===== src/rtl/sorted_cam_pkg.sv =====
// Shared state encoding, default widths and request record for the sorted-CAM update scheduler.
package sorted_cam_pkg;

  localparam int ADDR_SIZE = 22;
  localparam int CNT_SIZE  = 32;
  localparam int STAT_SIZE = 32;

  typedef enum logic [1:0] {
    IDLE  = 2'd0,
    ISSUE = 2'd1,
    GAP   = 2'd2
  } state_t;

  typedef struct packed {
    logic [ADDR_SIZE-1:0] addr;
    logic [CNT_SIZE-1:0]  cnt;
  } req_t;

endpackage


===== src/rtl/sorted_cam_sched_rr_arbiter.sv =====
// Combinational round-robin pick: first valid requester at or above i_ptr, wrapping.
// Zero latency; grants nothing while i_en is low.
module rr_arbiter #(
  parameter int NUM_REQ      = 4,
  parameter int REQ_IDX_SIZE = 2
) (
  input  logic [NUM_REQ-1:0]      i_valid,
  input  logic [REQ_IDX_SIZE-1:0] i_ptr,
  input  logic                    i_en,
  output logic [NUM_REQ-1:0]      o_grant,
  output logic [REQ_IDX_SIZE-1:0] o_grant_idx,
  output logic                    o_any
);

  localparam int SUM_W = REQ_IDX_SIZE + 1;

  logic [SUM_W-1:0]        w_sum;
  logic [REQ_IDX_SIZE-1:0] w_idx;

  // Candidate index is ptr+k folded back below NUM_REQ; the first hit wins.
  always_comb begin
    o_grant     = '0;
    o_grant_idx = '0;
    o_any       = 1'b0;
    w_sum       = '0;
    w_idx       = '0;
    for (int k = 0; k < NUM_REQ; k++) begin
      w_sum = {1'b0, i_ptr} + SUM_W'(k);
      if (w_sum >= SUM_W'(NUM_REQ)) begin
        w_sum = w_sum - SUM_W'(NUM_REQ);
      end
      w_idx = w_sum[REQ_IDX_SIZE-1:0];
      if (i_en && !o_any && i_valid[w_idx]) begin
        o_any          = 1'b1;
        o_grant[w_idx] = 1'b1;
        o_grant_idx    = w_idx;
      end
    end
  end

endmodule


===== src/rtl/sorted_cam_sched.sv =====
// Round-robin pacer for the sorted-CAM update port: transfer at t gives a 1-cycle cam_input_valid at t+1, then a gap cycle.
// req_ready is combinational and one-hot, offered only in IDLE/GAP with enable; SORTED_CAM_SCHED_FILTER_EN drops counts <= cam_min_cnt.
module sorted_cam_sched #(
  parameter int NUM_REQ      = 4,
  parameter int REQ_IDX_SIZE = 2,
  parameter int ADDR_SIZE    = 22,
  parameter int CNT_SIZE     = 32,
  parameter int STAT_SIZE    = 32
) (
  input  logic                          clk,
  input  logic                          rst,
  input  logic                          enable,
  input  logic [NUM_REQ-1:0]            req_valid,
  output logic [NUM_REQ-1:0]            req_ready,
  input  logic [NUM_REQ*ADDR_SIZE-1:0]  req_addr,
  input  logic [NUM_REQ*CNT_SIZE-1:0]   req_cnt,
  output logic                          cam_input_valid,
  output logic [ADDR_SIZE-1:0]          cam_input_addr,
  output logic [CNT_SIZE-1:0]           cam_input_cnt,
  input  logic [CNT_SIZE-1:0]           cam_min_cnt,
  output logic [REQ_IDX_SIZE-1:0]       grant_id,
  output logic                          busy,
  output logic [STAT_SIZE-1:0]          issue_count,
  output logic [STAT_SIZE-1:0]          drop_count
);

  import sorted_cam_pkg::*;

  state_t                  r_state;
  state_t                  w_state_nxt;
  logic [REQ_IDX_SIZE-1:0] r_ptr;
  logic [REQ_IDX_SIZE-1:0] r_grant_id;
  logic [REQ_IDX_SIZE-1:0] w_grant_idx;
  logic [REQ_IDX_SIZE-1:0] w_ptr_nxt;
  logic [NUM_REQ-1:0]      w_grant;
  logic                    w_window;
  logic                    w_xfer;
  logic                    w_drop;
  req_t                    w_sel;
  req_t                    r_hold;
  logic                    r_cam_valid;
  logic [STAT_SIZE-1:0]    r_issue_count;

  // The CAM only samples a new update outside its request state, hence ISSUE is never a window.
  assign w_window = enable && ((r_state == IDLE) || (r_state == GAP));

  rr_arbiter #(
    .NUM_REQ      (NUM_REQ),
    .REQ_IDX_SIZE (REQ_IDX_SIZE)
  ) u_arb (
    .i_valid     (req_valid),
    .i_ptr       (r_ptr),
    .i_en        (w_window),
    .o_grant     (w_grant),
    .o_grant_idx (w_grant_idx),
    .o_any       (w_xfer)
  );

  assign req_ready = w_grant;

  always_comb begin
    w_sel = '0;
    for (int r = 0; r < NUM_REQ; r++) begin
      if (w_grant[r]) begin
        w_sel.addr = req_addr[r*ADDR_SIZE +: ADDR_SIZE];
        w_sel.cnt  = req_cnt[r*CNT_SIZE +: CNT_SIZE];
      end
    end
  end

  assign w_ptr_nxt = (w_grant_idx == REQ_IDX_SIZE'(NUM_REQ-1)) ? '0 : w_grant_idx + 1'b1;

  always_comb begin
    w_state_nxt = r_state;
    case (r_state)
      IDLE, GAP: w_state_nxt = (w_xfer && !w_drop) ? ISSUE : IDLE;
      ISSUE:     w_state_nxt = GAP;
      default:   w_state_nxt = IDLE;
    endcase
  end

  always_ff @(posedge clk or posedge rst) begin
    if (rst) begin
      r_state       <= IDLE;
      r_ptr         <= '0;
      r_grant_id    <= '0;
      r_hold        <= '0;
      r_cam_valid   <= 1'b0;
      r_issue_count <= '0;
    end else begin
      r_state     <= w_state_nxt;
      r_cam_valid <= (w_state_nxt == ISSUE);
      if (w_xfer) begin
        r_ptr      <= w_ptr_nxt;
        r_grant_id <= w_grant_idx;
        r_hold     <= w_sel;
      end
      // Counted as the pulse is launched so the count moves together with cam_input_valid.
      if (w_xfer && !w_drop && (r_issue_count != '1)) begin
        r_issue_count <= r_issue_count + 1'b1;
      end
    end
  end

`ifdef SORTED_CAM_SCHED_FILTER_EN
  logic [STAT_SIZE-1:0] r_drop_count;

  assign w_drop = w_xfer && (w_sel.cnt <= cam_min_cnt);

  always_ff @(posedge clk or posedge rst) begin
    if (rst) begin
      r_drop_count <= '0;
    end else if (w_drop && (r_drop_count != '1)) begin
      r_drop_count <= r_drop_count + 1'b1;
    end
  end

  assign drop_count = r_drop_count;
`else
  logic w_unused_min_cnt;

  assign w_unused_min_cnt = ^cam_min_cnt;
  assign w_drop           = 1'b0;
  assign drop_count       = '0;
`endif

  assign cam_input_valid = r_cam_valid;
  assign cam_input_addr  = r_hold.addr;
  assign cam_input_cnt   = r_hold.cnt;
  assign grant_id        = r_grant_id;
  assign busy            = (r_state != IDLE);
  assign issue_count     = r_issue_count;

endmodule

===== config.mk =====
export PLATFORM = ihp-sg13g2
export DESIGN_NAME = sorted_cam_sched
export DESIGN_NICKNAME = d
export VERILOG_FILES = /design/src/rtl/sorted_cam_pkg.sv /design/src/rtl/sorted_cam_sched_rr_arbiter.sv /design/src/rtl/sorted_cam_sched.sv
export SDC_FILE = /design/constraint.sdc
export NUM_CORES = 1
export LEC_CHECK = 0
export BUFFER_PORTS_ARGS = -buffer_cell sg13g2_buf_1
export CORE_MARGIN = 20
export CORE_UTILIZATION = 40
export DETAILED_ROUTE_END_ITERATION = 16
export GPL_TIMING_DRIVEN = 0
export HOLD_SLACK_MARGIN = 0.15
export PLACE_DENSITY_LB_ADDON = 0.3
export SLEW_MARGIN = 15
export SYNTH_ARGS = -nofsm -noshare
export SYNTH_HDL_FRONTEND = slang
export SYNTH_SLANG_ARGS = --single-unit

===== constraint.sdc =====
create_clock -name clk -period 2.6 [get_ports clk]
set_clock_uncertainty 0.05 [all_clocks]
set_input_delay 0.26 -clock clk [delete_from_list [all_inputs] [get_ports clk]]
set_output_delay 0.26 -clock clk [all_outputs]
set_load 0.02 [all_outputs]

# == Word level (Yosys, flattened, before mapping) ==
# Index checks and enable logic that the tools add are counted.
# op_classes
add_sub_neg,9
n_eq_ne,5
order_cmp,12
mux,39
reduce_logical,20
bitwise,3
# op_table
op,count
$mux W54,4
$add A32 B1 Y32 const B,1
$ne A32 B32 Y1 const B,1
$mux W2,9
$mux W4,4
$logic_and A1 B1 Y1,13
$mux W1,13
$lt A2 B3 Y1 const B,4
$or A4 B4 Y4,3
$ge A3 B3 Y1 const B,3
$bmux W1 S2,4
$demux W1 S2,4
$ge A2 B1 Y1 const B,4
$sub A2 B1 Y2 const B,4
$add A2 B2 Y3 const B,2
$eq A2 B1 Y1 const B,2
$eq A2 B2 Y1 const B,2
$pmux W2 S2,1
$add A2 B1 Y3 const B,1
$ge A2 B3 Y1 const B,1
$logic_not A1 Y1,3
$add A2 B1 Y2 const B,1
$logic_not A2 Y1,1
$reduce_bool A2 Y1,1
other kinds (2),2
# totals
output_inout_bits,126
ff_bits,93
in_bits,255
word_cells,95

# == Logic depth before layout (Yosys ltp) ==
# Gate-level depths: netlist of the first run.
# logic_depth
ltp_word,22
ltp_mapped,8
ltp_nobuf,6

# == By module ==
# Synthesis of the first run repeated with hierarchy kept, for this count alone.
# unflattened
hier_cells,699
area_unflattened_um2,10407.2
# modules_own_cells
mod,cells_each,seq_area_each_um2,n_inst,area_each_um2
sorted_cam_sched,636,4507.0,1,9696.1
rr_arbiter,63,0.0,1,711.2

# == Least setup slack after synthesis of the first run ==
# Ideal clock, no wire load.
# synth_path
path_kind,register to register
startpoint,"register r_issue_count[10], in the netlist issue_count[10]"
endpoint,"register r_issue_count[23], in the netlist issue_count[23]"
t_arrival_ns,1.160
t_required_ns,2.425
path_buffers,0
slack_ns,1.265
stages_incl_launch_ff,6
cell_sequence,dfrbpq_1 > nand4_1 > or3_1 > nor4_2 > nand4_1 > xnor2_1
# synth_between
elab_chain_len,2
# synth_lines
element,line,text
from (decl),sorted_cam_sched.sv:42,logic [STAT_SIZE-1:0] r_issue_count;
from (signal assigned),sorted_cam_sched.sv:100,r_issue_count <= r_issue_count + 1'b1;
"parallel branches: the longest is 2 deep, another holds $add A32 B1 Y32",--,
# Parallel ways; which one is timed is not known.
# A chain may end at the register's enable or synchronous reset.

# == Worst setup path in the final report of the first run ==
# layout_path
startpoint,register r_ptr[0]
endpoint,"register r_hold, in the netlist cam_input_cnt[29]"
# layout_between
elab_chain_len,22
# layout_lines
element,line,text
from (decl),sorted_cam_sched.sv:31,logic [REQ_IDX_SIZE-1:0] r_ptr;
from (signal assigned),sorted_cam_sched.sv:94,r_ptr <= w_ptr_nxt;
"parallel branches: the longest is 22 deep, another holds $add A2 B1 Y3",--,
to (signal assigned),sorted_cam_sched.sv:96,r_hold <= w_sel;
to (decl),sorted_cam_sched.sv:40,req_t r_hold;
# Parallel ways; which one is timed is not known. The select of a mux whose other input is x is not followed.

==> results of run 1 <==
sequential cells by signal, summed over array words and instances, names as in the netlist:
signal,cells
grant_id,2
r_state,1
r_ptr,2
cam_input_addr,22
issue_count,32
cam_input_valid,1
cam_input_cnt,32
cell families after synthesis:
family	synth area share (%)
simple gates	16.90
compound gates	25.99
other cells	0.06834
xor+xnor	3.690
buf+inv	10.75
mux	0.1709
flops	42.44
stage by stage:
stage	setup WS, ns	hold WS, ns	TNS (ns)	power (mW)
floorplan	0.4939	0.1743	0	2.944
global placement	-0.2895	0.1823	-24.34	3.342
detailed placement	0.4514	0.1877	0	3.408
CTS	0.02931	0.1507	0	5.022
global route	0.01345	0.1505	0	5.255
finish	0.1511	0.1605	0	5.066
power by group through the flow:
stage          registers (mW)  clock network, mW  logic [mW]
2_1_floorplan            2.43                  0       0.516
3_5_place_dp             2.30                  0        1.11
4_1_cts                  2.29               1.40        1.33
6_report                 2.29               1.39        1.38
5_1_grt                  2.31               1.45        1.49
3_3_place_gp             2.31                  0        1.03
cell type report:
cell class	count	area share [%]
Sequential cell	92	26.91
Tie cell	32	1.387
Timing Repair Buffer	531	30.55
Multi-Input combinational cell	455	29.73
Buffer	104	5.081
Clock buffer	17	4.475
Inverter	53	1.733
Clock inverter	4	0.1300
cell usage in the layout, fill, tap and decap left out, types with 17 or more instances in the layout:
cell / Yosys / routed
a22oi_1: 98 / 98
nand4_1: 58 / 58
dfrbpq_1: 92 / 92
nand2_1: 22 / 22
a21oi_1: 18 / 18
nand2b_1: 17 / 17
nand3_1: 23 / 23
nor2_1: 23 / 23
a221oi_1: 56 / 56
inv_1: 52 / 56
xnor2_1: 24 / 24
o21ai_1: 57 / 57
buf_2: 29 / 36
dlygate4sd3_1: 0 / 137
tielo: 1 / 32
buf_1: 69 / 455
timing repair:
item                       CTS  global route
hold endpoints to repair    54             0
gates resized for setup      0            11
setup endpoints to repair    0            17
hold buffers               137             0
path summary, 6_finish.rpt:
kind / end / startpoint / cells after the start / slack (ns)
worst max-delay path: cam_input_cnt[29]$_DFFE_PP0P_ / r_ptr[0]$_DFFE_PP0P_ / 13 / 0.15
worst min-delay path: cam_input_cnt[2]$_DFFE_PP0P_ / req_cnt[66] / 3 / 0.16
worst max register to register: cam_input_cnt[29]$_DFFE_PP0P_ / r_ptr[0]$_DFFE_PP0P_ / 13 / 0.15
worst min register to register: r_state[1]$_DFF_PP0_ / r_state[1]$_DFF_PP0_ / 1 / 0.20
max in group asynchronous: cam_input_cnt[0]$_DFFE_PP0P_ / rst / 7 / 1.28
min in group asynchronous: cam_input_cnt[7]$_DFFE_PP0P_ / rst / 3 / 0.29
critical path, delay by kind of cell (launching register included):
family	cells	cell delay, ns
compound gates	3	0.30
buf+inv	8	1.56
flops	1	0.17
simple gates	2	0.25
metal layers:
layer,up-vias,wire length (µm)
Metal4,8,3574
Metal5,-,35
Metal2,3868,20330
Metal1,3836,-
Metal3,490,18320
==> flow_summary_export.csv, run 1 <==
group,metric,value,unit
logic_synthesis,synth.most_common_cell,"a22oi_1",
timing,finalSetupViolCount,0,
routing,detail_route.vias_per_cell,6.368,
grt,metal2_usage,32.90,%
worst_setup_path,crit_top_cell,"buf_2",
floorplanning,start_util,41.12,%
clocking,clock_latency,0.30,ns
floorplanning,die_w,203.0,µm
clocking,clock-root-buffer,"buf_8",
logic_synthesis,syn_avg_cell_area,15.07,µm²
routing,drtIter0Drc,656,
logic_synthesis,yosys_register_bits,92,
routing,drtPass1Iterations,5,
grt,overflow,0,
outcome,violations,"max-fanout violations",
worst_setup_path,cp_slowest_stage_delay,0.41,ns
power,peakVddDrop,4.268,mV
logic_synthesis,synth_top_area_share,42.44,%
hold_path,hp-class,"in -> reg",
placement,dp.cells,1129,
logic_synthesis,yosysTopAreaCell,"dfrbpq_1",
clocking,htreeDepth,4,
final_layout,drive_gt1_share,5.435,%
logic_synthesis,ys_seq_area_share,42.44,%
floorplanning,ios,381,
routing,wl,42260,µm
logic_synthesis,yosys.cell_types.count,34,
worst_setup_path,critical_path_class,"reg -> reg",
final_layout,synthToLayoutAreaGrowth,57.64,%
power,p_leak,702.4,nW
floorplanning,taps,0,
power,p_sw_share,26.30,%
grt,metal4_usage,1.469,%
placement,gp_congestion,0.6255,
power,pwr-share-seq,45.3,%
run,drv_cap,0,
routing,via_count,8202,
grt,grt_pass1_vias,8112,
routing,ant_nets,0,
timing,drv_slew,0,
floorplanning,fp.dieH,203.0,µm
power,pwr-share-clk,27.4,%
routing,drc,0,
timing,fin_crit,2.449,ns
logic_synthesis,synthTopCellsByCount,"a22oi_1, dfrbpq_1, buf_1",
timing,drv_fanout,1,
routing,wire_per_inst,32.81,µm
outcome,status,"complete, but fails checks",
worst_setup_path,crit_path_max_fanout,8,
timing,rsz0062_at_grt,"no",
logic_synthesis,netlist_area,10620,µm²
grt,track_usage,13.33,%
placement,portBuffers,312,
placement,dp_hpwl,31000,µm
worst_setup_path,cp-start-kind,"flop",
clocking,clk_pin_slew_worst_paths,0.03,ns
logic_synthesis,synthTopCellsByArea,"dfrbpq_1, a22oi_1, a221oi_1",
timing,post-route-period-util,94.19,%
worst_setup_path,worstPathRequired,2.73,ns
final_layout,fillers,1269,
timing,slew_headroom,88.32,%
worst_setup_path,endpoint_kind,"flop",
timing,hold_viol,0,
timing,max_freq,408.4,MHz
power,internal_power,3.733,mW
final_layout,diodes,0,
clocking,cts.sinks,92,
grt,grt_max_degree,17,
grt,use_metal3,20.52,%
floorplanning,die-area,41190,µm²
logic_synthesis,synth-main-ff-cell,"dfrbpq_1",
worst_setup_path,slowest_stage,"dlygate4sd3_1",
power,netSwitchingPower,1.332,mW
floorplanning,core_area,25830,µm²
power,p_comb_share,27.3,%
clocking,cts_made_buffers,17,
grt,grt_pass1_wl,62130,µm
worst_setup_path,cp_cell_sequence,"buf_2 > buf_1 > nand2b_1 > a221oi_1 > nor3_2 > buf_2 > buf_4 > buf_2 > buf_2 > a22oi_1 > dlygate4sd3_1 > a22oi_1 > dlygate4sd3_1",
final_layout,nets,1541,
final_layout,final_cells,1288,
clocking,cts_tree,"done",
final_layout,final-seq-area,4507,µm²
logic_synthesis,synth_cells,705,
clocking,cts_max_path_buffers,2,
final_layout,design_area,16750,µm²
timing,worstMarginPinSlew,0.2928,ns
final_layout,multi_input_area,4979,µm²
final_layout,final_core_util,64.83,%
logic_synthesis,yosys_warnings,1,
grt,grt.busiest_layer,"Metal2",
worst_setup_path,worstPathArrival,2.58,ns
clocking,postCtsSetupRepairBufs,0,
power,p_per_area,302.5,nW/µm²
placement,placed_area,13700,µm²
floorplanning,rows,42,
grt,antenna_found_initial,0,
No activity file was read; power rests on OpenSTA's default activity.
==> run 2: changes to the inputs <==
clock period = 3.1 ns   (was 2.6 ns; I/O delays follow)
==> run 2 against run 1 <==
Compared with the run above: the flow still finishes with violations (max-fanout violations); sequential power shrank 16%; flip-flop and latch count is the same; first-iteration DRC count shrank 36%; global-route usage shrank 1.6 points; combinational power shrank 32%; largest cell class is now multi-input gates.
==> flow_summary_export.csv, run 2 (synthesized netlist as in run 1, its figures left out) <==
group,metric,value,unit
outcome,status,"complete, but fails checks",
outcome,violations,"max-fanout violations",
power,p_sw_share,26.34,%
final_layout,diodes,0,
timing,drv_slew,0,
timing,drv_fanout,1,
power,p_comb_share,23.4,%
worst_setup_path,worstPathRequired,2.74,ns
power,p_leak,778.6,nW
worst_setup_path,reg2reg_to,"cam_input_cnt[9]$_DFFE_PP0P_",
placement,portBuffers,312,
routing,wire_per_inst,32.32,µm
routing,drtPass1Iterations,5,
timing,fin_crit,2.334,ns
routing,wl,37460,µm
timing,post-route-period-util,75.30,%
clocking,clock_latency,0.30,ns
grt,grt_pass1_vias,7406,
power,pwr-share-clk,28.8,%
placement,gp_congestion,0.6255,
timing,worstMarginPinSlew,0.2785,ns
placement,post-place-ws,0.9014,ns
clocking,cts.sinks,92,
power,netSwitchingPower,1.059,mW
run,drv_cap,0,
worst_setup_path,critical_path_class,"reg -> out",
final_layout,nets,1412,
hold_path,hold-path-endpoint,"cam_input_cnt[1]$_DFFE_PP0P_",
floorplanning,start_util,41.12,%
power,p_per_area,275.3,nW/µm²
worst_setup_path,crit_path_max_fanout,8,
final_layout,synthToLayoutAreaGrowth,37.52,%
timing,fin_ws,0.7656,ns
grt,track_usage,11.77,%
timing,finalSetupTns,0,ns
floorplanning,ios,381,
timing,fin_hold_ws,0.1692,ns
final_layout,final_common_cell,"buf_1",
timing,hold_viol,0,
timing,finalSetupViolCount,0,
final_layout,final_core_util,56.55,%
clocking,cts_tree,"done",
hold_path,worstHoldPathCells,3,
floorplanning,taps,0,
routing,drtIter0Drc,419,
grt,metal4_usage,0.2236,%
floorplanning,core_area,25830,µm²
worst_setup_path,worstPathArrival,1.97,ns
grt,grt_pass1_wl,54810,µm
timing,max_freq,428.4,MHz
grt,grt_max_degree,17,
grt,metal2_usage,28.17,%
power,pwr-share-seq,47.8,%
grt,antenna_found_initial,0,
hold_path,worstHoldStart,"req_cnt[1]",
floorplanning,fp.dieH,203.0,µm
worst_setup_path,reg2reg_from,"r_ptr[1]$_DFFE_PP0P_",
timing,rsz0062_at_grt,"no",
worst_setup_path,endpoint_kind,"output port",
clocking,clock-root-buffer,"buf_8",
worst_setup_path,reg2reg_slack,0.95,ns
worst_setup_path,r2r.worst_path.cells,11,
placement,dp_hpwl,31000,µm
hold_path,hp-class,"in -> reg",
routing,via_count,7265,
clocking,cts_max_path_buffers,2,
worst_setup_path,cp-start-kind,"flop",
power,peakVddDrop,3.194,mV
clocking,htreeDepth,4,
floorplanning,die_w,203.0,µm
grt,overflow,0,
routing,detail_route.vias_per_cell,6.268,
final_layout,drive_gt1_share,5.177,%
clocking,cts_made_buffers,17,
routing,ant_nets,0,
clocking,postCtsResizedCells,0,
grt,use_metal3,19.62,%
routing,drc,0,
power,internal_power,2.962,mW
floorplanning,die-area,41190,µm²
timing,slew_headroom,88.89,%
floorplanning,rows,42,
clocking,clk_pin_slew_worst_paths,0.03,ns
final_layout,final_cell_mix,"buf_1, a22oi_1, dfrbpq_1",
grt,grt.busiest_layer,"Metal2",
power,fin_total_pwr,4.022,mW
## run 2: area by class of cell
type                    count  area [µm²]
flip-flops and latches     92        4507
clock buffers              17       749.3
multi-input cells         455        4968
clock inverters             4       21.77
tie cells                  32       232.2
plain buffers             104       851.0
inverters                  53       290.3
repair buffers            402        2990
fillers                  1468       11220
## run 2: routing by layer
metal | routed length (µm) | vias up
Metal1 | - | 3576
Metal2 | 18250 | 3414
Metal3 | 17580 | 271
Metal4 | 1589 | 4
Metal5 | 45 | -
## run 2: how the worst max path moves through the flow
stage / endpoint / start / slack, ns
floorplan: cam_input_addr[0]$_DFFE_PP0P_ / rst / 0.94
global placement: r_state[1]$_DFF_PP0_ / rst / 0.16
detailed placement: cam_input_cnt[10]$_DFFE_PP0P_ / req_valid[1] / 0.90
CTS: req_ready[2] / r_ptr[0]$_DFFE_PP0P_ / 0.74
global route: req_ready[2] / r_ptr[0]$_DFFE_PP0P_ / 0.60
finish: req_ready[2] / r_ptr[0]$_DFFE_PP0P_ / 0.77
## run 2: power by group through the flow
stage	clock network [mW]	registers (mW)	logic, mW
after floorplan	0	2.04	0.433
after global placement	0	1.94	0.864
after global routing	1.22	1.94	1.03
after detailed placement	0	1.93	0.927
after CTS	1.18	1.92	0.934
final	1.16	1.92	0.942
## run 2: per-stage QoR
stage,cells,cell area [µm²]
6_report,1159,14610
2_1_floorplan,736,10850
5_1_grt,1159,14610
3_5_place_dp,1129,13700
4_1_cts,1156,14570
3_3_place_gp,1048,13110
## run 2: worst max-delay path, cell delays in order (launching register included)
cell,delay [ns]
dfrbpq_1,0.17
buf_2,0.07
buf_1,0.15
nand2b_1,0.13
a221oi_1,0.08
nor3_1,0.16
buf_2,0.16
buf_1,0.23
buf_2,0.15
buf_1,0.19
buf_1,0.18
## run 2: repair_timing
item                                   CTS  global route
endpoints found under the hold margin    6             2
setup buffers                            0             0
hold buffers                             6             2
==> run 3: changes to the inputs <==
clock period = 2.2 ns   (was 3.1 ns; I/O delays follow)
==> run 3 against run 2 <==
Compared with the run above: the flow still finishes with violations (max-fanout violations); clock power is 41% higher; largest cell class is now buffers; die area stayed put; first-iteration DRC count is 110% higher; global-route usage is 2.8 points higher; clock-buffer cell count stayed put; cell count is 16% higher; cell area is 21% higher; via count is 21% higher; setup slack worse by 0.67 ns.
==> flow_summary_export.csv, run 3 (synthesized netlist as in run 1, its figures left out) <==
group,metric,value,unit
worst_setup_path,crit_top_cell,"buf_2",
clocking,clock-root-buffer,"buf_8",
clocking,cts.sinks,92,
clocking,cts_tree,"done",
timing,fin_hold_ws,0.1618,ns
hold_path,worstHoldPathCells,3,
grt,grt_max_degree,17,
final_layout,multi_input_area,4979,µm²
clocking,htreeDepth,4,
floorplanning,taps,0,
placement,portBuffers,312,
clocking,cts_max_path_buffers,2,
worst_setup_path,slowest_stage,"dlygate4sd3_1",
floorplanning,core_area,25830,µm²
routing,wire_per_inst,34.16,µm
routing,via_count,8787,
floorplanning,die-area,41190,µm²
power,p_per_area,339.1,nW/µm²
outcome,violations,"max-fanout violations",
worst_setup_path,endpoint_kind,"flop",
worst_setup_path,worstPathRequired,2.32,ns
final_layout,final-seq-area,4507,µm²
hold_path,hp-class,"in -> reg",
timing,worstMarginPinSlew,0.2835,ns
timing,rsz0062_at_grt,"no",
placement,dp.cells,1129,
routing,wl,46020,µm
worst_setup_path,worstPathArrival,2.22,ns
grt,track_usage,14.52,%
grt,antenna_found_initial,0,
clocking,postCtsSetupRepairBufs,0,
power,p_leak,674.8,nW
timing,finalSetupViolCount,0,
clocking,clk_pin_slew_worst_paths,0.03,ns
placement,gp_congestion,0.6255,
final_layout,final_common_cell,"buf_1",
timing,fin_crit,2.106,ns
grt,overflow,0,
final_layout,final_cells,1347,
floorplanning,ios,381,
timing,drv_slew,0,
timing,finalSetupTns,0,ns
routing,ant_nets,0,
final_layout,diodes,0,
timing,slew_headroom,88.69,%
routing,detail_route.vias_per_cell,6.523,
power,peakVddDrop,5.506,mV
worst_setup_path,critical_path_class,"reg -> reg",
floorplanning,start_util,41.12,%
final_layout,nets,1600,
final_layout,drive_gt1_share,5.716,%
clocking,cts_made_buffers,17,
floorplanning,fp.dieH,203.0,µm
grt,grt_pass1_wl,67150,µm
worst_setup_path,cp_cell_sequence,"buf_2 > buf_1 > nand2b_1 > buf_2 > buf_2 > buf_2 > buf_1 > nand4_1 > o21ai_1 > a221oi_1 > dlygate4sd3_1 > a22oi_1",
floorplanning,rows,42,
worst_setup_path,r2r.worst_path.cells,12,
clocking,clock_latency,0.30,ns
placement,placed_area,13700,µm²
final_layout,final_cell_mix,"buf_1, dlygate4sd3_1, a22oi_1",
run,drv_cap,0,
routing,drtIter0Drc,867,
worst_setup_path,crit_path_max_fanout,8,
floorplanning,die_w,203.0,µm
worst_setup_path,cp-start-kind,"flop",
routing,drc,0,
timing,hold_viol,0,
grt,grt_pass1_vias,8744,
final_layout,synthToLayoutAreaGrowth,66.83,%
final_layout,final_core_util,68.61,%
worst_setup_path,cp_slowest_stage_delay,0.41,ns
final_layout,design_area,17720,µm²
timing,drv_fanout,1,
final_layout,fillers,1152,
timing,post-route-period-util,95.74,%
outcome,status,"complete, but fails checks",
timing,max_freq,474.8,MHz
placement,dp_hpwl,31000,µm
routing,drtPass1Iterations,5,
run 3: changes by cell type in the layout (fill, tap and decap cells not counted), sizes merged:
cell / delta
dlygate4sd3: +188
run 3: metal layers:
metal | global-route usage, % | vias up | routed length, µm
Metal5 | 0 | - | 95
Metal3 | 21.24 | 695 | 19100
Metal2 | 35.05 | 4117 | 21110
Metal1 | - | 3960 | -
Metal4 | 3.823 | 15 | 5719
run 3: worst max-delay path, delay by kind of cell (launching register included):
family / cells / cell delay [ns]
AND/OR/NAND/NOR: 2 / 0.32
AO/OA/AOI/OAI: 3 / 0.29
buffers and inverters: 7 / 1.15
flip-flops: 1 / 0.17
run 3: power breakdown:
| part | internal (mW) | switching (mW) |
|---|---|---|
| Sequential | 2.60 | 0.114 |
| Clock | 1.09 | 0.543 |
| Combinational | 0.717 | 0.942 |
run 3: path summary, 6_finish.rpt:
path,startpoint,to,slack (ns)
setup / recovery,r_ptr[0]$_DFFE_PP0P_,cam_input_cnt[18]$_DFFE_PP0P_,0.09
hold / removal,req_addr[79],cam_input_addr[13]$_DFFE_PP0P_,0.16
setup reg to reg,r_ptr[0]$_DFFE_PP0P_,cam_input_cnt[18]$_DFFE_PP0P_,0.09
hold reg to reg,r_state[1]$_DFF_PP0_,r_state[1]$_DFF_PP0_,0.21
max in group asynchronous,rst,cam_input_cnt[9]$_DFFE_PP0P_,0.93
min in group asynchronous,rst,cam_input_cnt[7]$_DFFE_PP0P_,0.24
run 3: repair_timing:
action	4_1_cts	5_1_grt
hold endpoints to repair	54	0
hold buffers	196	0
resized for setup	1	17
cloned	0	0
setup endpoints to repair	1	42
run 3: metrics by stage:
stage	power (mW)	setup slack, ns
2_1_floorplan	3.479	0.1339
3_3_place_gp	3.949	-0.6495
3_5_place_dp	4.028	0.06662
4_1_cts	5.938	0.009606
5_1_grt	6.228	0.007336
6_report	6.010	0.09371
run 3: cell type report:
type / instances / area share [%]
plain buffers: 104 / 4.801
tie cells: 32 / 1.310
clock inverters: 4 / 0.1228
repair buffers: 590 / 34.38
flip-flops and latches: 92 / 25.43
multi-input cells: 455 / 28.09
clock buffers: 17 / 4.228
inverters: 53 / 1.638
